### config.mk
export PLATFORM = ihp-sg13g2
export DESIGN_NAME = edge_req_gen_single
export DESIGN_NICKNAME = d
export VERILOG_FILES = /design/src/rtl/edge_req_gen_single.sv
export SDC_FILE = /design/constraint.sdc
export NUM_CORES = 2
export LEC_CHECK = 0
export ABC_AREA = 1
export BUFFER_PORTS_ARGS = -buffer_cell sg13g2_buf_2
export CAP_MARGIN = 20
export CORE_ASPECT_RATIO = 1.25
export CORE_UTILIZATION = 45
export DETAILED_ROUTE_END_ITERATION = 8
export GPL_TIMING_DRIVEN = 1
export PLACE_DENSITY = 0.7
export REMOVE_ABC_BUFFERS = 1
export SETUP_SLACK_MARGIN = 0.02
export SYNTH_ARGS = -nofsm -noshare
export SYNTH_HDL_FRONTEND = slang
export SYNTH_SLANG_ARGS = --single-unit
### constraint.sdc
create_clock -name clk -period 5.1 [get_ports clk]
set_clock_uncertainty 0.2 [all_clocks]
set_input_delay 0.765 -clock clk [delete_from_list [all_inputs] [get_ports clk]]
set_output_delay 0.765 -clock clk [all_outputs]
set_load 0.02 [all_outputs]
### src/rtl/edge_req_gen_single.sv
// Edge request generator for one core. Sits behind the offset URAM: pairs each vertex ID
// with its {loffset, roffset}, queues the pairs, and walks each edge range one memory line
// at a time, producing address / lane mask / last-line requests.
module edge_req_gen_single #(
   parameter int V_ID_WIDTH   = 16,
   parameter int V_OFF_DWIDTH = 32,
   parameter int URAM_LATENCY = 5,
   parameter int LINE_SHIFT   = 4,
   parameter int FIFO_AWIDTH  = 4
) (
   input  logic                             clk,
   input  logic                             rst,
   input  logic [V_ID_WIDTH-1:0]            front_active_v_id,
   input  logic                             front_active_v_valid,
   input  logic [V_OFF_DWIDTH-1:0]          uram_loffset,
   input  logic [V_OFF_DWIDTH-1:0]          uram_roffset,
   input  logic                             uram_dvalid,
   input  logic                             edge_rd_full,
   output logic                             front_stall,
   output logic [V_OFF_DWIDTH-LINE_SHIFT-1:0] edge_rd_addr,
   output logic [(1<<LINE_SHIFT)-1:0]       edge_rd_mask,
   output logic [V_ID_WIDTH-1:0]            edge_rd_v_id,
   output logic                             edge_rd_last,
   output logic                             edge_rd_valid,
   output logic                             idle,
   output logic                             err_overflow
);

   localparam int EDGE_PER_LINE = 1 << LINE_SHIFT;
   localparam int LINE_W        = V_OFF_DWIDTH - LINE_SHIFT;
   localparam int FIFO_DEPTH    = 1 << FIFO_AWIDTH;
   localparam int ENTRY_W       = V_ID_WIDTH + 2 * V_OFF_DWIDTH;

   // Stall early enough that every read already in flight in the URAM still finds a slot.
   localparam logic [FIFO_AWIDTH:0] STALL_LEVEL = (FIFO_AWIDTH+1)'(FIFO_DEPTH - URAM_LATENCY - 1);
   localparam logic [FIFO_AWIDTH:0] FULL_LEVEL  = (FIFO_AWIDTH+1)'(FIFO_DEPTH);

   localparam logic [0:0] ST_IDLE  = 1'b0;
   localparam logic [0:0] ST_ISSUE = 1'b1;

   // Lane k of a line is live when its global edge index falls inside [lo, hi).
   function automatic logic [EDGE_PER_LINE-1:0] line_mask(
      input logic [LINE_W-1:0]       line,
      input logic [V_OFF_DWIDTH-1:0] lo,
      input logic [V_OFF_DWIDTH-1:0] hi
   );
      logic [EDGE_PER_LINE-1:0] m;
      logic [V_OFF_DWIDTH-1:0]  idx;
      m = '0;
      for (int k = 0; k < EDGE_PER_LINE; k++) begin
         idx  = {line, LINE_SHIFT'(k)};
         m[k] = (idx >= lo) && (idx < hi);
      end
      return m;
   endfunction

   // ---------------------------------------------------------------- ID align stage
   logic [URAM_LATENCY-1:0] pipe_vld_p0;
   logic [V_ID_WIDTH-1:0]   pipe_id_p0 [URAM_LATENCY];

   // Valid bits of the ID delay line; cleared on reset so no stale vertex survives.
   always_ff @(posedge clk) begin
      if (rst) begin
         pipe_vld_p0 <= '0;
      end else begin
         pipe_vld_p0[0] <= front_active_v_valid;
         for (int i = 1; i < URAM_LATENCY; i++) pipe_vld_p0[i] <= pipe_vld_p0[i-1];
      end
   end

   // ID payload of the delay line, matched in depth to the URAM read latency.
   always_ff @(posedge clk) begin
      pipe_id_p0[0] <= front_active_v_id;
      for (int i = 1; i < URAM_LATENCY; i++) pipe_id_p0[i] <= pipe_id_p0[i-1];
   end

   // The delayed valid must line up exactly with the URAM data valid.
   a_id_align: assert property (@(posedge clk) disable iff (rst)
                                pipe_vld_p0[URAM_LATENCY-1] == uram_dvalid);

   // ---------------------------------------------------------------- offset FIFO stage
   logic [ENTRY_W-1:0]     fifo_mem_p1 [FIFO_DEPTH];
   logic [FIFO_AWIDTH-1:0] wr_ptr, rd_ptr;
   logic [FIFO_AWIDTH:0]   fifo_count;
   logic                   fifo_full, fifo_empty, push, pop;
   logic [0:0]             state;
   logic [V_ID_WIDTH-1:0]   head_id;
   logic [V_OFF_DWIDTH-1:0] head_l, head_r;

   assign fifo_full  = (fifo_count == FULL_LEVEL);
   assign fifo_empty = (fifo_count == '0);
   assign push       = uram_dvalid && !fifo_full;
   assign pop        = (state == ST_IDLE) && !fifo_empty;
   assign {head_id, head_l, head_r} = fifo_mem_p1[rd_ptr];
   assign front_stall = (fifo_count >= STALL_LEVEL);

   // FIFO storage write; a push into a full FIFO is dropped.
   always_ff @(posedge clk) begin
      if (push) fifo_mem_p1[wr_ptr] <= {pipe_id_p0[URAM_LATENCY-1], uram_loffset, uram_roffset};
   end

   // Pointers, occupancy and the sticky overflow flag.
   always_ff @(posedge clk) begin
      if (rst) begin
         wr_ptr       <= '0;
         rd_ptr       <= '0;
         fifo_count   <= '0;
         err_overflow <= 1'b0;
      end else begin
         if (push) wr_ptr <= wr_ptr + 1'b1;
         if (pop)  rd_ptr <= rd_ptr + 1'b1;
         case ({push, pop})
            2'b10:   fifo_count <= fifo_count + 1'b1;
            2'b01:   fifo_count <= fifo_count - 1'b1;
            default: fifo_count <= fifo_count;
         endcase
         if (uram_dvalid && fifo_full) err_overflow <= 1'b1;
      end
   end

   // ---------------------------------------------------------------- line issue stage
   logic [LINE_W-1:0]       cur_line_p2, end_line_p2;
   logic [V_OFF_DWIDTH-1:0] cur_l_p2, cur_r_p2;
   logic [V_ID_WIDTH-1:0]   cur_id_p2;
   logic                    at_last;

   assign at_last = (cur_line_p2 == end_line_p2);

   // Walk state of the vertex being expanded; only meaningful while in ISSUE.
   always_ff @(posedge clk) begin
      if (pop) begin
         cur_line_p2 <= LINE_W'(head_l >> LINE_SHIFT);
         end_line_p2 <= LINE_W'((head_r - V_OFF_DWIDTH'(1)) >> LINE_SHIFT);
         cur_l_p2    <= head_l;
         cur_r_p2    <= head_r;
         cur_id_p2   <= head_id;
      end else if (state == ST_ISSUE && !edge_rd_full && !at_last) begin
         cur_line_p2 <= cur_line_p2 + 1'b1;
      end
   end

   // FSM and request outputs: one request per unblocked ISSUE cycle, ascending lines.
   always_ff @(posedge clk) begin
      if (rst) begin
         state         <= ST_IDLE;
         edge_rd_valid <= 1'b0;
         edge_rd_addr  <= '0;
         edge_rd_mask  <= '0;
         edge_rd_v_id  <= '0;
         edge_rd_last  <= 1'b0;
      end else begin
         edge_rd_valid <= 1'b0;
         case (state)
            ST_IDLE: begin
               // Zero-degree entries are popped and discarded without leaving IDLE.
               if (pop && (head_l < head_r)) state <= ST_ISSUE;
            end
            default: begin
               if (!edge_rd_full) begin
                  edge_rd_valid <= 1'b1;
                  edge_rd_addr  <= cur_line_p2;
                  edge_rd_mask  <= line_mask(cur_line_p2, cur_l_p2, cur_r_p2);
                  edge_rd_v_id  <= cur_id_p2;
                  edge_rd_last  <= at_last;
                  if (at_last) state <= ST_IDLE;
               end
            end
         endcase
      end
   end

   assign idle = fifo_empty && !(|pipe_vld_p0) && (state == ST_IDLE) && !edge_rd_valid;

endmodule

Word-level counts from Yosys, hierarchy flattened. Memory sizes are Yosys's and may differ from the RTL's. A register that Yosys moved wholly into a read port is not among the register bits. Cells that the tools add are included.

Register bits: 218. Memory bits (writable): 1360. Bits of input ports: 85. Output and inout port bits: 65. Logic and storage cells: 113. Memories kept: 2.

Add/subtract/negate cells: 6. Order comparisons: 34. Equality and inequality tests: 4. Multiplexer cells: 12. Bitwise operators: 2. Reduce and logical (&&, ||, !) cells: 37.

Memory list: fifo_mem_p1 (words 16, bits a word 80, read ports 1, clocked after memory_dff 1, write ports 1, line 82) `logic [ENTRY_W-1:0] fifo_mem_p1 [FIFO_DEPTH];`; pipe_id_p0 (words 5, bits a word 16, read ports 5, clocked after memory_dff 0, write ports 5, line 59) `logic [V_ID_WIDTH-1:0] pipe_id_p0 [URAM_LATENCY];`.

Operators by type and width (number): < comparator 32 bit (17); >= comparator 32 bit (16); two-way mux 28 bit (2); subtractor 32 x 1 -> 32 bit, second input constant (1); adder 28 x 1 -> 28 bit, second input constant (1); equality test 28 bit (1); logical AND 1 bit (25); one-hot mux 5 bit (2 select lines) (1); adder 4 x 1 -> 4 bit, second input constant (2); two-way mux 4 bit (2); two-way mux 1 bit (7); zero test 1 bit (6); adder 5 x 1 -> 5 bit, second input constant (1); equality test 5 bit, second input constant (1); >= comparator 5 x 4 -> 1 bit, second input constant (1); zero test 5 bit (1); OR reduction 5 bit (1); subtractor 5 x 1 -> 5 bit, second input constant (1); nonzero test 2 bit (2); equality test 2 x 1 -> 1 bit, second input constant (1); equality test 2 bit, second input constant (1); inverter 1 bit (2); AND reduction 2 bit (1); OR reduction 2 bit (1).

Longest topological paths before layout.
Depth in word-level cells: 6. Gate-level depth with buffers: 29. Depth with buffers taken out: 28.

Worst setup path after synthesis. OpenSTA, ideal clock, no wires.

Path kind: flip-flop to flip-flop. Start point: reg with a tool-made name. End point: reg state. Setup time: 0.126 ns. Arrival time: 2.397 ns. Data required time: 4.774 ns. Path slack: 2.377 ns. Stages on the path, launching flop included: 25. Path buffers: 12. Period minus slack after synthesis: 2.723 ns. Path through: dfrbpq_1 -> buf_16 -> buf_8 -> buf_4 -> buf_8 -> buf_4 -> buf_4 -> buf_4 -> buf_2 -> buf_4 -> buf_4 -> buf_4 -> buf_2 -> a21oi_1 -> o21ai_1 -> nand3_1 -> nand3_1 -> nand2_1 -> a21oi_1 -> nor2_1 -> a221oi_1 -> nor2b_1 -> nor4_1 -> nand2_1 -> a21oi_1.

RTL lines: end signal: assignment (line 145) `state <= ST_IDLE;`; end signal: assignment (line 156) `if (pop && (head_l < head_r)) state <= ST_ISSUE;`; end signal: assignment (line 165) `if (at_last) state <= ST_IDLE;`; end: declaration (line 86) `logic [0:0] state;`.

==> impl_metrics.prom <==
# TYPE chip_impl_metric gauge
chip_impl_metric{name="routed-via-count",unit=""} 65244
chip_impl_metric{name="cap_viol_max_count",unit=""} 0
chip_impl_metric{name="total_clock_sinks",unit=""} 1582
chip_impl_metric{name="post_synth.cell_area_avg",unit="um2"} 15.72
chip_impl_info{name="worst_setup_path_end_kind",value="flip-flop"} 1
chip_impl_metric{name="place_area",unit="um2"} 150100
chip_impl_info{name="cts_tree",value="done"} 1
chip_impl_info{name="synthFlopType",value="dfrbpq_1"} 1
chip_impl_metric{name="final_setup_tns",unit="ns"} 0
chip_impl_metric{name="gpl.final_weighted_congestion",unit=""} 0.5011
chip_impl_metric{name="grt_start_max_net_pins",unit=""} 17
chip_impl_metric{name="timing.slew.headroom",unit="%"} 72.82
chip_impl_metric{name="globalRouteOverflowTotal",unit=""} 0
chip_impl_info{name="cts-root-buf",value="buf_16"} 1
chip_impl_info{name="min_to",value="pipe_id_p0[0][24]$_DFF_P_"} 1
chip_impl_metric{name="area_delta_synth_final",unit="%"} 19.05
chip_impl_metric{name="timing.hold.worst_path_depth",unit=""} 0
chip_impl_metric{name="power_density",unit="nW/um2"} 243.1
chip_impl_metric{name="number_of_global_route_vias_before_repair",unit=""} 64054
chip_impl_metric{name="clockPowerShare",unit="%"} 27.8
chip_impl_metric{name="initial_utilization",unit="%"} 45.30
chip_impl_metric{name="worst_ep_arrival_time",unit="ns"} 4.43
chip_impl_info{name="layout_common_cells",value="1885 x nand2_1, 1857 x o21ai_1, 1582 x dfrbpq_1, 1582 x tiehi, 1020 x buf_1"} 1
chip_impl_info{name="holdCritStartpoint",value="pipe_id_p0[0][8]$_DFF_P_"} 1
chip_impl_info{name="maxUsedRoutingLayer",value="Metal5"} 1
chip_impl_metric{name="metal4_wire_len",unit="um"} 14960
chip_impl_info{name="setup.worst_path.class",value="reg2reg"} 1
chip_impl_info{name="run_status",value="finished, violations left"} 1
chip_impl_metric{name="period_minus_slack",unit="ns"} 4.311
chip_impl_metric{name="grt_pass1_wl",unit="um"} 460200
chip_impl_metric{name="antenna_cells",unit=""} 0
chip_impl_metric{name="first_pass_iters",unit=""} 5
chip_impl_metric{name="num-nets-final",unit=""} 11070
chip_impl_metric{name="worst_r2r_path_depth",unit=""} 22
chip_impl_metric{name="htree_num_levels",unit=""} 5
chip_impl_metric{name="route.layer.metal2.wl",unit="um"} 157400
chip_impl_metric{name="netlist_instances",unit=""} 8683
chip_impl_info{name="crit_path_cell_trace",value="buf_1 > buf_1 > buf_1 > buf_1 > buf_1 > a21oi_1 > o21ai_1 > nand3_1 > nand3_1 > nand2_2 > nor3_2 > nand4_1 > nor3_2 > nand4_1 > buf_1 > nor3_1 > nand4_1 > nor3_2 > nand4_1 > nor3_1 > nor2b_1 > a21oi_1"} 1
chip_impl_info{name="reg2reg_to",value="end_line_p2[26]$_DFFE_PP_"} 1
chip_impl_metric{name="power.share.combinational",unit="%"} 20.7
chip_impl_metric{name="drv_fanout",unit=""} 1
chip_impl_metric{name="mappedNetlistArea",unit="um2"} 136500
chip_impl_metric{name="cts_post_setup_buffers_inserted",unit=""} 0
chip_impl_metric{name="antenna_left",unit=""} 0
chip_impl_metric{name="totalWireLength",unit="um"} 305000
chip_impl_metric{name="synth_compound_gate_area_share",unit="%"} 16.95
chip_impl_metric{name="p_seq_share",unit="%"} 51.5
chip_impl_metric{name="fin_hold_ws",unit="ns"} -0.003953
chip_impl_metric{name="max_slew.worst_pin.slew",unit="ns"} 0.6815
chip_impl_metric{name="cts.path.max_buffers",unit=""} 4
chip_impl_metric{name="post_drt_via_cell_ratio",unit=""} 5.937
chip_impl_metric{name="drt_iter0_markers",unit=""} 4178
chip_impl_metric{name="grt_usage",unit="%"} 11.18
chip_impl_metric{name="cellInternalPower",unit="W"} 0.02938
chip_impl_metric{name="post_drt_wl_per_cell",unit="um"} 27.75
chip_impl_metric{name="metal3RoutedLength",unit="um"} 131800
chip_impl_metric{name="hold_viol_final",unit=""} 3
chip_impl_metric{name="synth_sequential_area_ratio",unit="%"} 56.79
chip_impl_metric{name="slew_violations",unit=""} 0
chip_impl_info{name="crit_slowest_cell",value="dfrbpq_1"} 1
chip_impl_info{name="rsz0062_at_grt",value="no"} 1
chip_impl_metric{name="drc_errors",unit=""} 0
chip_impl_metric{name="clk_pin_slew_worst_paths",unit="ns"} 0.03
chip_impl_metric{name="insertion_delay",unit="ns"} 0.45
chip_impl_metric{name="crit_path_max_fanout",unit=""} 8
chip_impl_metric{name="dieArea",unit="um2"} 343300
chip_impl_metric{name="postSynthRegisterBits",unit=""} 1582
chip_impl_metric{name="layout-drive-gt1-share",unit="%"} 4.213
chip_impl_metric{name="dp_hpwl",unit="um"} 234600
chip_impl_metric{name="final_util",unit="%"} 53.93
chip_impl_metric{name="timing.final.crit_share",unit="%"} 84.53
chip_impl_metric{name="cp_num_buf_inv",unit=""} 6
chip_impl_metric{name="final_design_area_no_fill",unit="um2"} 162500
chip_impl_metric{name="design.portCount",unit=""} 150
chip_impl_info{name="mostFrequentLayoutCell",value="nand2_1"} 1
chip_impl_metric{name="power.static_leakage",unit="nW"} 9477
chip_impl_metric{name="buffers_on_ports",unit=""} 149
chip_impl_metric{name="max_clock_freq",unit="GHz"} 0.2320
chip_impl_info{name="crit_top_cell",value="buf_1"} 1
chip_impl_metric{name="tapCellCount",unit=""} 0
chip_impl_info{name="synth_comb_area_leader",value="simple AND/OR/NAND/NOR gates"} 1
chip_impl_info{name="hold_class",value="reg2reg"} 1
chip_impl_metric{name="maximum_vdd_ir_drop",unit="mV"} 12.98
chip_impl_metric{name="row_count",unit=""} 162
chip_impl_metric{name="die_h",unit="um"} 650.7
chip_impl_metric{name="post_synth_and_or_nand_nor_area_fraction",unit="%"} 18.23
chip_impl_metric{name="tritoncts.num_buffers",unit=""} 247
chip_impl_metric{name="timing.final.setup_violations",unit=""} 0
chip_impl_metric{name="reg2reg_setup_slack",unit="ns"} 0.79
chip_impl_metric{name="critPathMaxStageDelay",unit="ns"} 0.31
chip_impl_metric{name="p_sw",unit="W"} 0.01011
chip_impl_metric{name="post_synth_xor_area_fraction",unit="%"} 0.3403
chip_impl_metric{name="core_region_area",unit="um2"} 301300
chip_impl_metric{name="required_time_at_the_endpoint_of_the_critical_path",unit="ns"} 5.22
chip_impl_metric{name="floorplan.die.width",unit="um"} 527.6
chip_impl_metric{name="power.switching_fraction",unit="%"} 25.61
chip_impl_info{name="failed_checks",value="negative hold slack, max-fanout violations"} 1
chip_impl_metric{name="synthMuxAreaShare",unit="%"} 0.1994
chip_impl_metric{name="antenna_violations_before_repair",unit=""} 0
chip_impl_info{name="crit_family",value="simple AND/OR/NAND/NOR gates"} 1
chip_impl_metric{name="total_number_of_yosys_warnings",unit=""} 2
chip_impl_metric{name="yosysUniqueCellTypes",unit=""} 35
chip_impl_info{name="start_kind",value="flip-flop"} 1
power by group through the flow:
stage               logic (W)  clock network (W)  registers (W)
global route          0.00914             0.0115         0.0205
detailed placement    0.00798                  0         0.0205
CTS                   0.00807             0.0110         0.0203
global placement      0.00778                  0         0.0204
floorplan             0.00607                  0         0.0204
finish                0.00816             0.0110         0.0203
registers in the layout (all words and copies together), names as in the netlist, named ones only:
| name | count |
|---|---|
| edge_rd_addr | 28 |
| wr_ptr | 4 |
| edge_rd_v_id | 16 |
| edge_rd_mask | 16 |
| state | 1 |
| cur_id_p2 | 16 |
| err_overflow | 1 |
| cur_line_p2 | 28 |
| edge_rd_last | 1 |
| pipe_id_p0 | 80 |
| fifo_mem_p1 | 1280 |
| cur_l_p2 | 32 |
| rd_ptr | 4 |
| edge_rd_valid | 1 |
| end_line_p2 | 28 |
| fifo_count | 5 |
| pipe_vld_p0 | 5 |
| cur_r_p2 | 32 |
synthesized netlist by cell type (29+ instances only):
cell type / instances / area share, %
a22oi_1: 60 / 0.48
dfrbpq_1: 1582 / 57
inv_1: 624 / 2.5
nand3_1: 620 / 4.1
nand4_1: 29 / 0.23
nand2_1: 1885 / 10
a21oi_1: 551 / 3.7
nor2_1: 241 / 1.3
a21o_1: 39 / 0.36
nor3_1: 55 / 0.37
buf_4: 42 / 0.45
o21ai_1: 1857 / 12
nor2b_1: 46 / 0.31
buf_2: 153 / 1.0
nand2b_1: 167 / 1.1
buf_1: 542 / 2.9
area by class of cell:
type | instances | area [um2]
clock buffer | 253 | 11480
tie | 1582 | 11480
clock inverter | 1 | 7.258
inverter | 634 | 3491
fill | 16855 | 138800
multi-input combinational | 5701 | 48760
timing repair buffer | 1237 | 9771
sequential | 1582 | 77500
routing by layer:
layer | up-vias | track usage (%)
Metal3 | 2076 | 17.46
Metal1 | 32987 | -
Metal2 | 30154 | 27.68
Metal5 | - | 0.1002
Metal4 | 27 | 0.3989
per-stage QoR:
stage | instances | total power [W] | hold WS (ns) | setup slack (ns)
6_report | 10990 | 0.03950 | -0.003953 | 0.7889
5_1_grt | 10990 | 0.04108 | 0.006586 | 0.5347
4_1_cts | 10990 | 0.03943 | 0.0004154 | 0.9132
3_5_place_dp | 10681 | 0.02846 | -0.01578 | 0.9398
3_3_place_gp | 10681 | 0.02820 | -0.01627 | 1.067
2_1_floorplan | 9499 | 0.02650 | -0.01642 | -8.468
repair_timing:
item,CTS,global route
endpoints found under the hold margin,55,0
hold buffers,55,0
resized for setup,0,0
cell families (layout without fill, tap and decap cells):
family,Yosys count,after routing
compound gates,2517,2517
buf+inv,1399,2125
mux,15,15
flops,1582,1582
simple gates,3137,3137
other cells,1,1582
xor+xnor,32,32
how the worst max path moves through the flow:
| stage | start | endpoint | slack, ns | depth (start not counted) |
|---|---|---|---|---|
| final | flip-flop | end_line_p2[26]$_DFFE_PP_ | 0.79 | 22 |
| after global routing | flip-flop | end_line_p2[26]$_DFFE_PP_ | 0.53 | 22 |
| after CTS | flip-flop | end_line_p2[26]$_DFFE_PP_ | 0.91 | 22 |
| after detailed placement | flip-flop | end_line_p2[26]$_DFFE_PP_ | 0.94 | 22 |
| after global placement | flip-flop | end_line_p2[26]$_DFFE_PP_ | 1.07 | 22 |
| after floorplan | flip-flop | end_line_p2[24]$_DFFE_PP_ | -8.47 | 18 |
(Power assumes the default switching activity.)
